--- config.mk ---
export PLATFORM = ihp-sg13g2
export DESIGN_NAME = pipeline_hazard_ctrl
export DESIGN_NICKNAME = d
export VERILOG_FILES = /design/src/rtl/pipeline_hazard_ctrl.sv
export SDC_FILE = /design/constraint.sdc
export NUM_CORES = 1
export LEC_CHECK = 0
export BUFFER_PORTS_ARGS = -buffer_cell sg13g2_buf_4
export CAP_MARGIN = 0
export CORE_MARGIN = 24
export CORE_UTILIZATION = 52
export CTS_CLUSTER_SIZE = 7
export DETAILED_ROUTE_END_ITERATION = 10
export GPL_ROUTABILITY_DRIVEN = 0
export HOLD_SLACK_MARGIN = 0.06
export PLACE_DENSITY = 0.78
export SYNTH_ARGS = -nofsm -noshare
export SYNTH_HDL_FRONTEND = slang
export SYNTH_SLANG_ARGS = --single-unit
--- constraint.sdc ---
create_clock -name clk -period 1.88 [get_ports clk]
set_input_delay 0.094 -clock clk [delete_from_list [all_inputs] [get_ports clk]]
set_output_delay 0.094 -clock clk [all_outputs]
set_load 0.02 [all_outputs]
--- src/rtl/pipeline_hazard_ctrl.sv ---
// ID-stage hazard detection, forwarding selects and multiply/divide busy sequencing
// for the five-stage pipeline, plus a free-running stall-cycle counter.
module pipeline_hazard_ctrl #(
  parameter int unsigned MULT_CYCLES = 5,
  parameter int unsigned DIV_CYCLES  = 10
) (
  input  logic        clk,
  input  logic        reset,
  input  logic [4:0]  ID_rs,
  input  logic [4:0]  ID_rt,
  input  logic [1:0]  ID_tuseRs,
  input  logic [1:0]  ID_tuseRt,
  input  logic        ID_isMD,
  input  logic [4:0]  EX_wreg,
  input  logic [4:0]  MEM_wreg,
  input  logic        EX_RegWrite,
  input  logic        MEM_RegWrite,
  input  logic [1:0]  EX_timeNew,
  input  logic [1:0]  MEM_timeNew,
  input  logic        EX_mdStart,
  input  logic        EX_mdOp,
  output logic        stall,
  output logic [1:0]  ID_fwdRs,
  output logic [1:0]  ID_fwdRt,
  output logic        mdBusy,
  output logic        mdOverrun,
  output logic [31:0] stallCount
);

  typedef enum logic {IDLE = 1'b0, BUSY = 1'b1} md_state_e;

  md_state_e   state_q;
  logic [3:0]  cnt_q;
  logic        overrun_q;
  logic [31:0] stall_cnt_q;

  logic [4:0] src      [2];
  logic [1:0] tuse     [2];
  logic [1:0] fwd      [2];
  logic [1:0] hz_ex;
  logic [1:0] hz_mem;
  logic       hz_md;

  assign src[0]  = ID_rs;
  assign src[1]  = ID_rt;
  assign tuse[0] = ID_tuseRs;
  assign tuse[1] = ID_tuseRt;

  // Tuse of 3 marks an unused operand; timeNew never exceeds 2, so it never hazards.
  generate
    for (genvar gi = 0; gi < 2; gi++) begin : g_src
      logic match_ex;
      logic match_mem;
      assign match_ex  = (src[gi] != 5'd0) && EX_RegWrite  && (EX_wreg  == src[gi]);
      assign match_mem = (src[gi] != 5'd0) && MEM_RegWrite && (MEM_wreg == src[gi]);
      assign hz_ex[gi]  = match_ex  && (EX_timeNew  > tuse[gi]);
      assign hz_mem[gi] = match_mem && (MEM_timeNew > tuse[gi]);
      assign fwd[gi] = (match_ex  && (EX_timeNew  == 2'd0)) ? 2'd1 :
                       (match_mem && (MEM_timeNew == 2'd0)) ? 2'd2 : 2'd0;
    end
  endgenerate

  assign mdBusy     = (state_q == BUSY);
  assign hz_md      = ID_isMD && (mdBusy || EX_mdStart);
  assign stall      = (|hz_ex) || (|hz_mem) || hz_md;
  assign ID_fwdRs   = fwd[0];
  assign ID_fwdRt   = fwd[1];
  assign mdOverrun  = overrun_q;
  assign stallCount = stall_cnt_q;

  // A start arriving while busy is dropped and only flagged; the running count is untouched.
  always_ff @(posedge clk or negedge reset) begin
    if (!reset) begin
      state_q     <= IDLE;
      cnt_q       <= 4'd0;
      overrun_q   <= 1'b0;
      stall_cnt_q <= 32'd0;
    end else begin
      if (stall) stall_cnt_q <= stall_cnt_q + 32'd1;
      case (state_q)
        IDLE: begin
          if (EX_mdStart) begin
            cnt_q   <= EX_mdOp ? 4'(DIV_CYCLES) : 4'(MULT_CYCLES);
            state_q <= BUSY;
          end
        end
        BUSY: begin
          if (EX_mdStart) overrun_q <= 1'b1;
          cnt_q <= cnt_q - 4'd1;
          if (cnt_q == 4'd1) state_q <= IDLE;
        end
        default: state_q <= IDLE;
      endcase
    end
  end

endmodule
==> metrics.txt, run 1 <==
number of antenna violations at the first check in global routing=0; PnR Total Power=2.153 mW; clock root cell=buf_4; htree depth=3; Worst R2R Path Depth=7; total grt overflow=0; Final Max Tran Viols=0; Setup WS post-layout=286.6 ps; max incr delay on CP=approximately 230 ps; hold_sp=EX_mdStart; maximum vdd drop=approximately 0.0036 V; Crit path top cell by count=and3_1; Cell Chain, Critical Path=and2_2, and4_1, and3_1, and3_1, and2_1, nand4_1, xnor2_1; die area=~0.018 mm^2; core area=0.007225 mm^2; Pre-Repair DR Iteration Count=4; Synth top cells by count=39 x xnor2_1, 38 x dfrbpq_1, 23 x nand4_1; IO Pins=74; die width=around 140 um; cell area after synthesis=0.003948 mm^2; hpwl dp=6.810 mm; share of layout cells above drive strength 1=0.2652; crit-path max FO=8; Detailed Route Iter0 Violations=83; post-layout min period=roughly 1600 ps; setup TNS=0 ps; Setup Slack @ Placement=278.3 ps; compound-gate portion of the synthesized area=0.03767; vias per cell=between 5 and 6; worst path buffer plus inverter count=0; xor-xnor portion of the synthesized cell area=0.1949; nets@finish=around 350; DRC viols=0; R2R setup slack=around 290 ps; Final Routed Wirelength=~8.0 mm; CP Capture Type=flip-flop; post-synthesis simple-gate area fraction=0.2436; HP Class=input port to flip-flop; max-fanout violation count=0; Layout fillers=approximately 330; P_sw=between 400 and 500 uW; CTS Buf Count=9; global-route wire length before repair=about 12 mm; Syn-to-layout area delta=29.64%; Avg Cell Area, Syn=between 15 and 20 um^2; clock buffer depth=2; Lkg Pwr=168.5 nW; Arr. time, crit path=1700 ps; WHS Path Cells=2; number of max-cap violations=0; Pwr Density=approximately 420 mW/mm^2; clock network fraction of total power=0.162; Synth Flop Type=dfrbpq_1; GRT Resource Usage Total=0.06229; vias=1795; f_max=0.6276 GHz; Starting Density=0.5465; Worst Max-Slew Pin Slew=around 210 ps; count leader, synth=xnor2_1; status=completed; Seq/Total Area, Yosys=0.4715; largest net degree at the start of global routing=9; Synth Instances=between 200 and 250; worst-path cell with the longest stage delay=dfrbpq_1; CP Class=flip-flop to flip-flop; Min-Delay Endpoint=mdOverrun; Post-Syn Nets=roughly 260; main combinational cell family by area after synthesis=simple AND/OR/NAND/NOR gates; Synth Register Bits=38; Setup Skew=between 8 and 9 ps; vias in the first global route=around 1900; final std cell area, no fill=between 0.005 and 0.006 mm^2; Area contributors post-synth=dfrbpq_1 47%, xnor2_1 14%, nand4_1 6.3%; Switching Share=0.2182; CP Data Required Time=~2000 ps; post_cts resized=0; combinational fraction of design power=0.211; post-synth top area cell=dfrbpq_1; IO Port Bufs=73; post-synthesis mux area share=0; CTS tree=built; Antenna Nets Post-Route=0; Unique masters post-synth=28; diodes inserted=0; Clock Sinks=38; Slew headroom=0.9150; family with the most delay on the worst path=simple AND/OR/NAND/NOR gates; n_taps=0; DP Area=slightly below 0.005 mm^2; DIE HEIGHT=roughly 140 um; worst skew pair latency=220 ps; Warnings, synthesis=1; clock-pin slew on the worst setup and hold paths=40 ps; per-cell routed wire length=25.52 um; row cnt=22; sequential share of power=0.626; internal power=between 1.5 and 2 mW; period utilization=0.8476; final setup fails=0; reg2reg end=stallCount[18]; unrepaired setup endpoints after global routing=no; final count of hold timing violations=0; worst r2r src=stallCount[0]; Synth top area share=0.4715; Setup crit start kind=flip-flop
-- power groups by stage --
| stage | Sequential [mW] | Combinational, mW | Clock, mW |
|---|---|---|---|
| after floorplan | 1.38 | 0.231 | 0 |
| after global placement | 1.36 | 0.448 | 0 |
| after global routing | 1.36 | 0.509 | 0.391 |
| after detailed placement | 1.36 | 0.456 | 0 |
| after CTS | 1.35 | 0.461 | 0.358 |
| final | 1.35 | 0.455 | 0.349 |
-- cell families (layout without fill, tap and decap cells) --
kind of cell,Yosys count,count (layout)
buf+inv,17,109
compound gates,14,14
xor+xnor,53,53
flops,38,38
simple gates,99,99
-- final cells by class --
type                       instances  area [um^2]  share of cell area
multi-input combinational        166         1880              0.3672
sequential                        38         1862              0.3637
timing repair buffer              90         1192              0.2329
clock buffer                       9        130.6             0.02552
inverter                           8        43.55            0.008508
clock inverter                     2        10.89            0.002127
-- how the worst max path moves through the flow --
stage,start,to,slack [ps],cells after the start
after floorplan,stallCount[0],stallCount[25],380,9
after global placement,stallCount[0],stallCount[30],340,7
after detailed placement,stallCount[0],stallCount[18],280,7
after CTS,stallCount[0],stallCount[18],280,7
after global routing,stallCount[0],stallCount[29],130,7
final,stallCount[0],stallCount[18],290,7
-- layout by cell type, fill, tap and decap left out --
cell type and n:
o21ai_1 4, buf_4 82, nor2_1 9, nand3_1 8, a221oi_1 2, and2_1 11, a21o_1 2, nor2b_1 2
inv_1 10, nand4_1 23, nand3b_1 1, a21oi_1 4, dlygate4sd3_1 1, and2_2 1, and3_1 5, nor3_1 9
xnor2_1 39, dfrbpq_1 38, xor2_1 14, nand2b_1 7, nor4_1 7, and4_1 3, nand2_1 11, or4_1 1
or2_1 1, buf_1 16, a22oi_1 2
-- flip-flops by register name, indices dropped and copies added (netlist names) --
name        cells
stallCount     32
mdOverrun       1
cnt_q           4
mdBusy          1
-- repair_timing --
action / 4_1_cts / 5_1_grt
endpoints found under the hold margin: 0 / 3
setup endpoints to repair: 0 / 0
hold buffers: 0 / 1
setup buffers: 0 / 0
-- routing by layer --
layer | global-route usage | up-vias | wire [um]
Metal1 | - | 989 | -
Metal2 | 0.1702 | 786 | 4737
Metal3 | 0.08708 | 20 | 3125
Metal4 | 0.002044 | 0 | 125
Metal5 | 0 | - | 0
-- metrics by stage --
stage                     hold slack, ps    util  std cells
after floorplan                    191.0       -        221
after global placement             273.7  0.6866        301
after detailed placement           276.2  0.6866        301
after CTS                          70.42  0.7062        312
after global routing               81.54  0.7084        313
final                              94.75  0.7084        313
No activity file was read; power rests on OpenSTA's default activity.
==> run 2, diff against run 1 <==
Clock period 1.88 ns to 1.6 ns, I/O delays scaled along.
==> run 2 against run 1 <==
First-iteration DRC count grew 23%; clock skew fell by 6.0 ps; cell count increased by 2.6%; sequential cell count stayed put; hold slack better by 30 ps; non-clock buffer count up 8; global-route usage grew 0.22 points; combinational power grew 21%; count of clock-buffer cells in the layout unchanged; clock power is 16% higher; largest cell class unchanged; critical path type unchanged.
==> metrics.txt, run 2 (synthesis gave the netlist of run 1 again) <==
worst-path cell with the longest stage delay=dfrbpq_1 (unchanged); row cnt=22 (unchanged); Worst Max-Slew Pin Slew=232.4 ps (was 213.2 ps); n_taps=0 (unchanged); Largest register FFs=32 (unchanged); setup TNS=0 ps (unchanged); DP Area=0.004990 mm^2 (was 0.004961 mm^2); HP Class=input port to flip-flop (unchanged); Final Routed Wirelength=8.310 mm (was 7.988 mm); WP depth=7 (unchanged); CP Capture Type=flip-flop (unchanged); DIE HEIGHT=135.1 um (unchanged); diodes inserted=0 (unchanged); die area=0.01826 mm^2 (unchanged); Pwr Density=490.0 mW/mm^2 (was 420.6 mW/mm^2); share of layout cells above drive strength 1=0.2710 (was 0.2652); per-cell routed wire length=25.89 um (was 25.52 um); nets@finish=356 (was 348); final setup fails=0 (unchanged); die width=135.1 um (unchanged); status=completed (unchanged); vias per cell=5.807 (was 5.735); Antenna Nets Post-Route=0 (unchanged); Syn-to-layout area delta=31.43% (was 29.64%); Metal3 usage in global routing=0.08747 (was 0.08708); worst skew pair latency=220 ps (about the same); most frequent cells in the layout=82 x buf_4, 39 x xnor2_1, 37 x dfrbpq_1, 23 x nand4_1, 23 x buf_1 (was 82 x buf_4, 39 x xnor2_1, 38 x dfrbpq_1, 23 x nand4_1, 16 x buf_1); global-route wire length before repair=12.95 mm (was 12.45 mm); htree depth=3 (unchanged); Setup crit start kind=flip-flop (unchanged); Crit path top cell by count=and3_2 (was and3_1); Final Max Tran Viols=0 (unchanged); post-layout min period=1503 ps (was 1593 ps); Cell Chain, Critical Path=and2_2, and4_1, and3_1, and3_2, and3_2, nand4_1, xnor2_1 (was and2_2, and4_1, and3_1, and3_1, and2_1, nand4_1, xnor2_1); internal power=1.984 mW (was 1.683 mW); number of antenna violations at the first check in global routing=0 (unchanged); clock root cell=buf_4 (unchanged); IO Pins=74 (unchanged); family with the most delay on the worst path=simple AND/OR/NAND/NOR gates (unchanged); max-fanout violation count=0 (unchanged); most common cell after layout, fill and taps aside=buf_4 (unchanged); GRT Resource Usage Total=0.06452 (was 0.06229); P_sw=558.8 uW (was 469.7 uW); vias in the first global route=1989 (was 1898); IO Port Bufs=73 (unchanged); DRC viols=0 (unchanged); Clock Sinks=38 (unchanged); hpwl dp=6.961 mm (was 6.810 mm); period utilization=0.9393 (was 0.8476); largest net degree at the start of global routing=9 (unchanged); Layout fillers=345 (was 334); maximum vdd drop=0.003727 V (was 0.003618 V); Starting Density=0.5465 (unchanged); clock buffer depth=2 (unchanged); number of max-cap violations=0 (unchanged); max incr delay on CP=210 ps (was 230 ps); Metal4 Resource Use GR=0 (was 0.002044); Lkg Pwr=163.7 nW (was 168.5 nW); final std cell area, no fill=0.005189 mm^2 (was 0.005118 mm^2); clock-pin slew on the worst setup and hold paths=40 ps (about the same); crit-path max FO=7 (was 8); Switching Share=0.2198 (was 0.2182); Arr. time, crit path=1600 ps (was 1700 ps); Detailed Route Iter0 Violations=102 (was 83); sequential share of power=0.624 (was 0.626); Setup WS post-layout=97.19 ps (was 286.6 ps); clock network fraction of total power=0.159 (was 0.162); f_max=0.6654 GHz (was 0.6276 GHz); combinational fraction of design power=0.217 (was 0.211); GR Util Metal2=0.1820 (was 0.1702); Setup Slack @ Placement=1.683 ps (was 278.3 ps); Slew headroom=0.9073 (was 0.9150); total grt overflow=0 (unchanged); CTS tree=built (unchanged); core area=0.007225 mm^2 (unchanged); worst path buffer plus inverter count=0 (unchanged); busiest grt layer=Metal2 (unchanged); Worst R2R Path Depth=7 (unchanged); CTS Buf Count=9 (unchanged); CP Data Required Time=1700 ps (was 1980 ps); fin util=0.7182 (was 0.7084); Pre-Repair DR Iteration Count=4 (unchanged); Setup Skew=2.364 ps (was 8.336 ps); unrepaired setup endpoints after global routing=no (unchanged); CP Class=flip-flop to flip-flop (unchanged); WHS Path Cells=4 (was 2); vias=1864 (was 1795); final count of hold timing violations=0 (unchanged)
[run 2: cell count changes in the layout (fill, tap and decap cells not counted)]
| cell | delta |
|---|---|
| and2_2 | +1 |
| buf_1 | +7 |
| dfrbpq_2 | +1 |
| and2_1 | -1 |
| dfrbpq_1 | -1 |
| and3_2 | +2 |
| dlygate4sd3_1 | +1 |
| and3_1 | -2 |
[run 2: path summary, 6_finish.rpt]
path,slack [ps],endpoint,start
max in group asynchronous,680,stallCount[21],reset
hold reg to reg,290,stallCount[31],stallCount[31]
setup / recovery,100,stallCount[25],stallCount[1]
setup reg to reg,100,stallCount[25],stallCount[1]
min in group asynchronous,410,stallCount[31],reset
hold / removal,120,cnt_q[0],EX_mdOp
[run 2: metrics by stage]
step	hold WS (ps)	power (mW)	instances
2_1_floorplan	177.0	1.893	221
3_3_place_gp	256.6	2.127	305
4_1_cts	62.05	2.559	317
6_report	124.7	2.543	321
3_5_place_dp	255.9	2.149	305
5_1_grt	126.2	2.666	321
[run 2: cell type report]
cell class / instances / area (um^2) / area share
clock buffer: 9 / 130.6 / 0.02517
clock inverter: 2 / 10.89 / 0.002098
inverter: 8 / 43.55 / 0.008392
multi-input combinational: 166 / 1882 / 0.3626
sequential: 38 / 1863 / 0.3591
timing repair buffer: 98 / 1259 / 0.2427
[run 2: repair_timing]
action	in CTS	in global routing
pin swaps	0	3
hold buffers	1	1
endpoints found under the setup margin	1	14
hold endpoints to repair	1	1
setup buffers	0	3
resized for setup	1	3
[run 2: worst min-delay path: cells and delay by family]
kind	cells	cell delay, ps
and+or+nand+nor	2	110
buffers and inverters	1	70
AOI/OAI and AO/OA	1	50
[run 2: metal layers]
| layer | share of wire | routed length, um | up-vias |
|---|---|---|---|
| Metal2 | 0.61 | 5075 | 820 |
| Metal4 | 0.017 | 145 | 0 |
| Metal3 | 0.37 | 3088 | 34 |
| Metal5 | 0 | 0 | - |
| Metal1 | - | - | 1010 |
[run 2: power by group through the flow]
stage / clock (mW) / sequential (mW) / combinational (mW)
after floorplan: 0 / 1.62 / 0.271
after global placement: 0 / 1.60 / 0.529
after detailed placement: 0 / 1.60 / 0.550
after CTS: 0.419 / 1.59 / 0.554
after global routing: 0.455 / 1.60 / 0.608
final: 0.404 / 1.59 / 0.551
==> run 3, diff against run 2 <==
Settings changed: RECOVER_POWER set to 100.
==> run 3 against run 2 <==
Non-clock buffer count unchanged; maximum frequency down 0.26%; wire length shrank 0.18%; global-route usage did not move; hold slack worse by 1.4 ps; cell area decreased by 5.5%; count of clock-buffer cells in the layout stayed put; combinational power decreased by 9.4%; setup slack worse by 3.9 ps; core utilization decreased by 3.9 points.
==> metrics.txt, run 3 (synthesis gave the netlist of run 1 again) <==
status=completed (unchanged); number of antenna violations at the first check in global routing=0 (unchanged); post-layout min period=1507 ps (was 1503 ps); Setup WS post-layout=93.26 ps (was 97.19 ps); clock buffer depth=2 (unchanged); HP Class=input port to flip-flop (unchanged); max incr delay on CP=210 ps (about the same); total grt overflow=0 (unchanged); f_max=0.6637 GHz (was 0.6654 GHz); most frequent cells in the layout=62 x buf_1, 42 x buf_4, 39 x xnor2_1, 37 x dfrbpq_1, 23 x nand4_1 (was 82 x buf_4, 39 x xnor2_1, 37 x dfrbpq_1, 23 x nand4_1, 23 x buf_1); CTS Buf Count=9 (unchanged); Antenna Nets Post-Route=0 (unchanged); GRT Resource Usage Total=0.06452 (unchanged); Final Routed Wirelength=8.295 mm (was 8.310 mm); largest net degree at the start of global routing=9 (unchanged); row cnt=22 (unchanged); diodes inserted=0 (unchanged); Routed Metal3 length=3.083 mm (was 3.088 mm); clock root cell=buf_4 (unchanged); clock-pin slew on the worst setup and hold paths=40 ps (about the same); vias per cell=5.751 (was 5.807); Worst R2R Path Depth=7 (unchanged); die width=135.1 um (unchanged); final setup fails=0 (unchanged); most common cell after layout, fill and taps aside=buf_1 (was buf_4); htree depth=3 (unchanged); Largest register FFs=32 (unchanged); CTS tree=built (unchanged); Pre-Repair DR Iteration Count=4 (unchanged); DRC viols=0 (unchanged); R2R setup slack=90 ps (was 100 ps); final count of hold timing violations=0 (unchanged); worst skew pair latency=220 ps (about the same); vias in the first global route=1989 (unchanged); worst r2r src=stallCount[1] (unchanged); period utilization=0.9417 (was 0.9393); Metal4 wire length=156 um (was 145 um); WL Metal2=5.056 mm (was 5.075 mm); hold_sp=EX_mdOp (unchanged); die area=0.01826 mm^2 (unchanged); WHS Path Cells=4 (unchanged); IO Port Bufs=73 (unchanged); DIE HEIGHT=135.1 um (unchanged); unrepaired setup endpoints after global routing=no (unchanged); Setup Slack @ Placement=1.683 ps (unchanged); CP Class=flip-flop to flip-flop (unchanged); Setup Skew=3.722 ps (was 2.364 ps); Setup crit start kind=flip-flop (unchanged); setup TNS=0 ps (unchanged); Arr. time, crit path=1600 ps (about the same); IO Pins=74 (unchanged); Detailed Route Iter0 Violations=101 (was 102); Worst Max-Slew Pin Slew=229.8 ps (was 232.4 ps); core area=0.007225 mm^2 (unchanged); CP Capture Type=flip-flop (unchanged); per-cell routed wire length=25.84 um (was 25.89 um); number of max-cap violations=0 (unchanged); Min-Delay Endpoint=cnt_q[0] (unchanged); global-route wire length before repair=12.95 mm (unchanged); Final Max Tran Viols=0 (unchanged); Pwr Density=507.3 mW/mm^2 (was 490.0 mW/mm^2); max-fanout violation count=0 (unchanged); n_taps=0 (unchanged); worst-path cell with the longest stage delay=dfrbpq_1 (unchanged); CP Data Required Time=1700 ps (about the same); nets@finish=356 (unchanged); crit-path max FO=8 (was 7); vias=1846 (was 1864); Slew headroom=0.9083 (was 0.9073); hpwl dp=6.961 mm (unchanged); Lkg Pwr=169.7 nW (was 163.7 nW); Syn-to-layout area delta=24.26% (was 31.43%); share of layout cells above drive strength 1=0.1464 (was 0.2710); reg2reg end=stallCount[14] (was stallCount[25]); Clock Sinks=38 (unchanged); Cell Chain, Critical Path=and2_2, and4_1, and3_1, and3_2, and2_2, nand4_1, xnor2_1 (was and2_2, and4_1, and3_1, and3_2, and3_2, nand4_1, xnor2_1); Crit path top cell by count=and2_2 (was and3_2); Starting Density=0.5465 (unchanged); maximum vdd drop=0.005866 V (was 0.003727 V)
-- run 3: cell types whose count changed in the layout (fill, tap and decap cells not counted), sizes merged --
cell         delta
buf             -1
dlygate4sd2     +1
-- run 3: layout make-up --
class / count / area [um^2]
Timing Repair Buffer: 98 / 976.1
Inverter: 8 / 43.55
Sequential cell: 38 / 1863
Multi-Input combinational cell: 166 / 1882
Fill cell: 378 / 2319
Clock buffer: 9 / 130.6
Clock inverter: 2 / 10.89
-- run 3: routing by layer --
layer   share of wire  GRT usage
Metal5              0          0
Metal4          0.019          0
Metal2           0.61     0.1820
Metal3           0.37    0.08747
-- run 3: metrics by stage --
stage               std cells  cell area [um^2]  utilization  total power, mW  hold WS (ps)
floorplan                 221              3948            -            1.893         177.0
global placement          305              4990       0.6906            2.127         256.6
detailed placement        305              4990       0.6906            2.149         255.9
CTS                       317              5149       0.7127            2.559         62.05
global route              321              4906       0.6791            2.614         126.2
finish                    321              4906       0.6791            2.489         123.3
-- run 3: report_power, final --
group	switching, mW	internal, mW
combinational	0.261	0.238
sequential	0.0981	1.49
clock	0.196	0.209
-- run 3: what timing repair did --
action / 4_1_cts / 5_1_grt
hold buffers: 1 / 1
setup endpoints to repair: 1 / 14
resized for setup: 1 / 3
hold endpoints to repair: 1 / 1
setup buffers: 0 / 3
pin swaps: 0 / 3
-- run 3: how the worst max path moves through the flow --
stage | slack, ps | endpoint | cells after the start | start
floorplan | 100 | stallCount[25] | 9 | stallCount[0]
global placement | 50 | stallCount[13] | 7 | stallCount[0]
finish | 90 | stallCount[14] | 7 | stallCount[1]
global route | 20 | stall | 8 | ID_rt[0]
detailed placement | 2 | stallCount[14] | 7 | stallCount[0]
CTS | 10 | stallCount[25] | 7 | stallCount[0]
-- run 3: worst max-delay path, delay by kind of cell (launching register included) --
family	cells	cell delay (ps)
flip-flops	1	210
AND/OR/NAND/NOR	6	1040
XOR/XNOR	1	130
